[src/rtl/bp_pkg.sv]
// ============================================================================
// bp_pkg : shared constants and saturating-counter helpers for the BTB
// Revision: 1.0
// ============================================================================
`default_nettype none

package bp_pkg;

  localparam int XLEN_DEF  = 32;
  localparam int CTR_MAX_W = 4;

  function automatic logic [CTR_MAX_W-1:0] ctr_ones(input int bits);
    return CTR_MAX_W'((1 << bits) - 1);
  endfunction

  function automatic logic [CTR_MAX_W-1:0] ctr_wt(input int bits);
    return CTR_MAX_W'(1 << (bits - 1));
  endfunction

  function automatic logic [CTR_MAX_W-1:0] ctr_wnt(input int bits);
    return ctr_wt(bits) - CTR_MAX_W'(1);
  endfunction

  function automatic logic [CTR_MAX_W-1:0] sat_inc(input logic [CTR_MAX_W-1:0] v, input int bits);
    return (v == ctr_ones(bits)) ? v : v + CTR_MAX_W'(1);
  endfunction

  function automatic logic [CTR_MAX_W-1:0] sat_dec(input logic [CTR_MAX_W-1:0] v, input int bits);
    return (v == '0) ? v : v - CTR_MAX_W'(1);
  endfunction

endpackage

`default_nettype wire

[src/rtl/bp_sat_ctr.sv]
// ============================================================================
// bp_sat_ctr : saturating up/down direction counter with parallel load
// Revision: 1.0
// ============================================================================
`default_nettype none

module bp_sat_ctr
  import bp_pkg::*;
#(
  parameter int                CTR_BITS = 2,
  parameter logic [CTR_BITS-1:0] RST_VAL  = '0
) (
  input  logic                clk,
  input  logic                rst,
  input  logic                inc,
  input  logic                dec,
  input  logic                load,
  input  logic [CTR_BITS-1:0] load_val,
  output logic [CTR_BITS-1:0] cnt
);

  logic [CTR_BITS-1:0] cnt_q;
  logic [CTR_BITS-1:0] cnt_d;

  always_comb begin
    cnt_d = cnt_q;
    if (load) begin
      cnt_d = load_val;
    end else if (inc) begin
      cnt_d = CTR_BITS'(sat_inc(CTR_MAX_W'(cnt_q), CTR_BITS));
    end else if (dec) begin
      cnt_d = CTR_BITS'(sat_dec(CTR_MAX_W'(cnt_q), CTR_BITS));
    end
  end

  always_ff @(posedge clk or posedge rst) begin
    if (rst) begin
      cnt_q <= RST_VAL;
    end else begin
      cnt_q <= cnt_d;
    end
  end

  assign cnt = cnt_q;

endmodule

`default_nettype wire

[src/rtl/branch_target_predictor.sv]
// ============================================================================
// branch_target_predictor : direct-mapped BTB with per-entry direction counters
// Revision: 1.0
// ============================================================================
`default_nettype none

module branch_target_predictor
  import bp_pkg::*;
#(
  parameter int XLEN     = XLEN_DEF,
  parameter int ENTRIES  = 16,
  parameter int CTR_BITS = 2,
  parameter int STAT_W   = 16
) (
  input  logic              clk,
  input  logic              rst,
  input  logic [XLEN-1:0]   pc_if,
  output logic              pred_taken,
  output logic [XLEN-1:0]   pred_target,
  input  logic              upd_en,
  input  logic [XLEN-1:0]   upd_pc,
  input  logic              upd_taken,
  input  logic              upd_uncond,
  input  logic [XLEN-1:0]   upd_target,
  input  logic              upd_mispred,
  input  logic              inval,
  output logic [STAT_W-1:0] stat_upd,
  output logic [STAT_W-1:0] stat_mis
);

  localparam int IDX_W = $clog2(ENTRIES);
  localparam int TAG_W = XLEN - IDX_W - 2;
  localparam logic [CTR_BITS-1:0] CTR_WT   = CTR_BITS'(ctr_wt(CTR_BITS));
  localparam logic [CTR_BITS-1:0] CTR_WNT  = CTR_BITS'(ctr_wnt(CTR_BITS));
  localparam logic [CTR_BITS-1:0] CTR_ONES = CTR_BITS'(ctr_ones(CTR_BITS));

  logic [ENTRIES-1:0] valid_q, valid_d;
  logic [TAG_W-1:0]   tag_q    [ENTRIES];
  logic [TAG_W-1:0]   tag_d    [ENTRIES];
  logic [XLEN-1:0]    target_q [ENTRIES];
  logic [XLEN-1:0]    target_d [ENTRIES];
  logic [CTR_BITS-1:0] w_ctr   [ENTRIES];
  logic [STAT_W-1:0]  stat_upd_q, stat_upd_d;
  logic [STAT_W-1:0]  stat_mis_q, stat_mis_d;

  logic [IDX_W-1:0]    w_if_idx, w_upd_idx;
  logic [TAG_W-1:0]    w_if_tag, w_upd_tag;
  logic                w_if_hit, w_upd_hit, w_upd_tkn;
  logic                w_wr, w_alloc, w_hit_wr;
  logic [CTR_BITS-1:0] w_load_val;
  logic [3:0]          w_unused_pc_lsbs;

  assign w_unused_pc_lsbs = {pc_if[1:0], upd_pc[1:0]};

  // Read port: pure lookup of pre-edge table contents.
  assign w_if_idx    = pc_if[IDX_W+1:2];
  assign w_if_tag    = pc_if[XLEN-1:IDX_W+2];
  assign w_if_hit    = valid_q[w_if_idx] && (tag_q[w_if_idx] == w_if_tag);
  assign pred_taken  = w_if_hit && w_ctr[w_if_idx][CTR_BITS-1];
  assign pred_target = pred_taken ? target_q[w_if_idx] : pc_if + XLEN'(4);

  assign w_upd_idx  = upd_pc[IDX_W+1:2];
  assign w_upd_tag  = upd_pc[XLEN-1:IDX_W+2];
  assign w_upd_hit  = valid_q[w_upd_idx] && (tag_q[w_upd_idx] == w_upd_tag);
  assign w_upd_tkn  = upd_taken | upd_uncond;
  assign w_wr       = upd_en & ~inval;
  assign w_alloc    = w_wr & ~w_upd_hit & w_upd_tkn;
  assign w_hit_wr   = w_wr & w_upd_hit;
  assign w_load_val = upd_uncond ? CTR_ONES : CTR_WT;

  generate
    for (genvar i = 0; i < ENTRIES; i++) begin : g_ctr
      logic w_sel;
      assign w_sel = (w_upd_idx == IDX_W'(i));
      bp_sat_ctr #(
        .CTR_BITS (CTR_BITS),
        .RST_VAL  (CTR_WNT)
      ) u_ctr (
        .clk      (clk),
        .rst      (rst),
        .inc      (w_sel & w_hit_wr & ~upd_uncond & upd_taken),
        .dec      (w_sel & w_hit_wr & ~upd_uncond & ~upd_taken),
        .load     (w_sel & (w_alloc | (w_hit_wr & upd_uncond))),
        .load_val (w_load_val),
        .cnt      (w_ctr[i])
      );
    end
  endgenerate

  always_comb begin
    valid_d  = valid_q;
    tag_d    = tag_q;
    target_d = target_q;
    if (inval) begin
      valid_d = '0;
    end else if (w_alloc) begin
      valid_d[w_upd_idx] = 1'b1;
      tag_d[w_upd_idx]   = w_upd_tag;
    end
    if (w_wr && w_upd_tkn) begin
      target_d[w_upd_idx] = upd_target;
    end
  end

  always_comb begin
    stat_upd_d = stat_upd_q;
    stat_mis_d = stat_mis_q;
    if (upd_en && (stat_upd_q != {STAT_W{1'b1}})) begin
      stat_upd_d = stat_upd_q + STAT_W'(1);
    end
    if (upd_en && upd_mispred && (stat_mis_q != {STAT_W{1'b1}})) begin
      stat_mis_d = stat_mis_q + STAT_W'(1);
    end
  end

  always_ff @(posedge clk or posedge rst) begin
    if (rst) begin
      valid_q    <= '0;
      stat_upd_q <= '0;
      stat_mis_q <= '0;
      for (int i = 0; i < ENTRIES; i++) begin
        tag_q[i]    <= '0;
        target_q[i] <= '0;
      end
    end else begin
      valid_q    <= valid_d;
      stat_upd_q <= stat_upd_d;
      stat_mis_q <= stat_mis_d;
      tag_q      <= tag_d;
      target_q   <= target_d;
    end
  end

  assign stat_upd = stat_upd_q;
  assign stat_mis = stat_mis_q;

endmodule

`default_nettype wire

[config.mk]
export PLATFORM = ihp-sg13g2
export DESIGN_NAME = branch_target_predictor
export DESIGN_NICKNAME = d
export VERILOG_FILES = /design/src/rtl/bp_pkg.sv /design/src/rtl/bp_sat_ctr.sv /design/src/rtl/branch_target_predictor.sv
export SDC_FILE = /design/constraint.sdc
export NUM_CORES = 2
export LEC_CHECK = 0
export ABC_AREA = 1
export BUFFER_PORTS_ARGS = -buffer_cell sg13g2_buf_2
export CAP_MARGIN = 0
export CELL_PAD_IN_SITES_DETAIL_PLACEMENT = 2
export CELL_PAD_IN_SITES_GLOBAL_PLACEMENT = 2
export CORE_ASPECT_RATIO = 1.75
export CORE_MARGIN = 35
export CORE_UTILIZATION = 37
export CTS_CLUSTER_SIZE = 5
export DETAILED_ROUTE_END_ITERATION = 6
export PLACE_DENSITY = 0.75
export SKIP_CTS_REPAIR_TIMING = 1
export SLEW_MARGIN = 40
export SYNTH_ARGS = -nofsm -noshare
export SYNTH_HDL_FRONTEND = slang
export SYNTH_SLANG_ARGS = --single-unit
[constraint.sdc]
create_clock -name clk -period 19 [get_ports clk]
set_input_delay 2.85 -clock clk [delete_from_list [all_inputs] [get_ports clk]]
set_output_delay 2.85 -clock clk [all_outputs]
set_load 0.05 [all_outputs]
==> results_dict.tcl <==
set metrics [dict create \
    outcome "complete, but fails checks" \
    violations "max-fanout violations" \
    drive_gt1_frac 0.0633 \
    grt_first_pass_wirelength_mm 434 \
    setup_viol 0 \
    fin_crit_ns 10.45 \
    dr_total_vias 49200 \
    clock_path_buffers 4 \
    numCtsBuffers 251 \
    syn2layout_area_growth_pct 16.0 \
    wl_mm 303 \
    post_synth_inst_count 6206 \
    max_freq_mhz 95.7 \
    yosysTopAreaCellShare 0.531 \
    io_pins 168 \
    hold_class "flip-flop to flip-flop" \
    setup_tns_ns 0 \
    grt_start_max_net_pins 17 \
    clk_latency_ns 0.45 \
    path_clk_slew_ns 0.02 \
    drc 0 \
    dp_hpwl_mm 234 \
    numClockSinks 1008 \
    drtIter0Drc 3515 \
    track_usage 0.116 \
    synth.largest_area_cell "dfrbpq_1" \
    rows 174 \
    synth_seq_cells 1008 \
    vias_per_cell 7.06 \
    finalClockSkew_ns 0.0226 \
    syn_avg_cell_area_um2 15.0 \
    slew_headroom 0.737 \
    die_area_um2 329000 \
    dieWidth_um 449 \
    n_antenna_cell 0 \
    tritoncts "done" \
    crit_required_ns 16.15 \
    fp.coreArea_um2 249000 \
    initial_utilization 0.373 \
    overflow 0 \
    antenna_found_initial 2 \
    critPathMaxFanout 8 \
    final_nets 7058 \
    synth_cell_types 31 \
    endpoint_kind "primary output" \
    synth_area_um2 92900 \
    period_share 0.550 \
    cts_root_buffer "buf_16" \
    place.gp.congestion 0.500 \
    path_common_cell "buf_1" \
    rrSetupSlack_ns 15.31 \
    cts_htree_levels 5 \
    wl_per_cell_um 43.6 \
    leakagePower_nw 9340 \
    drv_slew 0 \
    grt_setup_unrepaired "no" \
    worstPathArrival_ns 7.60 \
    grt_pass1_vias 49900 \
    synth_area_leaders "dfrbpq_1, nand2_1, a21oi_1" \
    path_cells "buf_2 -> inv_1 -> nor2_1 -> buf_1 -> buf_1 -> buf_1 -> buf_1 -> a22oi_1 -> a21oi_1 -> nor3_1 -> nand2b_1 -> nand2_1 -> nand4_1 -> nor4_1 -> nand3_1 -> buf_1 -> buf_1 -> buf_1 -> buf_1 -> buf_1 -> o21ai_1 -> buf_2" \
    port_buffers 165 \
    drt.antenna.violating_nets 0 \
    max_cap_violations 0 \
    synth_fp_nets 6309 \
    fillCellCount 16200 \
    hold_viol 0 \
    taps 0 \
    p_per_area_nw_per_um2 66.2 \
    ys_seq_area_frac 0.531 \
    worst_pin_slew_ns 0.660 \
    critPathSlowestCell "nand3_1" \
    crit_path_start_kind "input pin" \
    hold_ws_ns 0.292 \
    peakVddDrop_v 0.00182 \
    die_y_um 733 \
    first_pass_iters 5 \
    critPathKind "input pin to primary output" \
    drv_fanout 1 \
    yosysWarnings 1 \
    cp_slowest_stage_delay_ns 0.55 \
]
[layout make-up]
cell class,instances,area (um2),share of cell area
Sequential cell,1008,49400,0.458
Clock buffer,261,11800,0.110
Clock inverter,1,7.26,0.0000673
Timing Repair Buffer,1020,7700,0.0715
Inverter,306,1670,0.0155
Multi-Input combinational cell,4368,37200,0.345
[stage by stage]
stage / area, um2 / instances / utilization / setup WS, ns / total power (W)
floorplan: 92900 / 6206 / - / 7.48 / 0.00411
global route: 108000 / 6964 / 0.433 / 8.14 / 0.00732
finish: 108000 / 6964 / 0.433 / 8.55 / 0.00713
global placement: 95900 / 6702 / 0.385 / 8.59 / 0.00425
CTS: 108000 / 6964 / 0.433 / 8.56 / 0.00712
detailed placement: 95900 / 6702 / 0.385 / 8.55 / 0.00430
[cells in the mapped netlist]
cell / n
nor2b_2: 1
nand2b_1: 27
nand2_1: 1252
nor4_1: 7
buf_4: 54
nand4_1: 43
nand2_2: 3
and3_1: 16
or2_1: 1
a22oi_1: 312
a21oi_1: 743
nand3_1: 189
nor3_2: 4
dfrbpq_1: 1008
inv_2: 3
nor2_2: 2
and2_1: 12
o21ai_1: 633
mux2_1: 2
buf_2: 100
a21o_1: 16
xor2_1: 3
buf_8: 20
a221oi_1: 62
nor2b_1: 39
buf_1: 350
nor2_1: 899
inv_1: 303
xnor2_1: 33
nor3_1: 44
nand3b_1: 25
[sequential cells by signal (all words and copies together), names as in the netlist]
register,flops
tag_q,416
stat_mis,16
target_q,512
stat_upd,16
g_ctr.u_ctr.cnt,32
valid_q,16
[report_power, final]
group | internal (W) | switching (W)
sequential | 0.00343 | 0.000187
combinational | 0.000235 | 0.000444
clock | 0.00199 | 0.000835
total | 0.00566 | 0.00147
[critical path, delay by kind of cell]
kind / cells / cell delay [ns]
AOI/OAI and AO/OA: 3 / 0.34
and+or+nand+nor: 7 / 1.91
buffers and inverters: 12 / 2.45
[final timing paths]
check	endpoint	cells after the start	startpoint
min in group asynchronous	tag_q[217]	3	rst
max	pred_target[6]	22	pc_if[2]
min	tag_q[340]	2	tag_q[340]
max in group asynchronous	target_q[243]	14	rst
min reg2reg	tag_q[340]	2	tag_q[340]
max reg2reg	tag_q[62]	18	valid_q[6]
[layer usage]
metal   wire [um]  share of wire  global-route usage
Metal2     167000           0.55               0.308
Metal3     119000           0.39               0.163
Metal4      16700          0.055             0.00928
Metal5         91        0.00030                   0
[cell usage in the layout (no fill, tap or decap), drive strengths merged, types with 7 or more instances in the layout]
master	count
xnor2	33
buf	1281
inv	307
a21oi	743
nand3	189
and3	16
nor2b	40
nand3b	25
nand4	43
nor4	7
dfrbpq	1008
o21ai	633
nand2b	27
a22oi	312
nor3	48
nand2	1255
a221oi	62
nor2	901
and2	12
a21o	16
[logic make-up (layout without fill, tap and decap cells)]
kind of cell,after synthesis,after routing,share of synthesized area
flops,1008,1008,0.531
compound gates,1766,1766,0.183
mux,2,2,0.000391
xor+xnor,36,36,0.00562
simple gates,2564,2564,0.211
buf+inv,830,1588,0.0686
(Power assumes the default switching activity.)
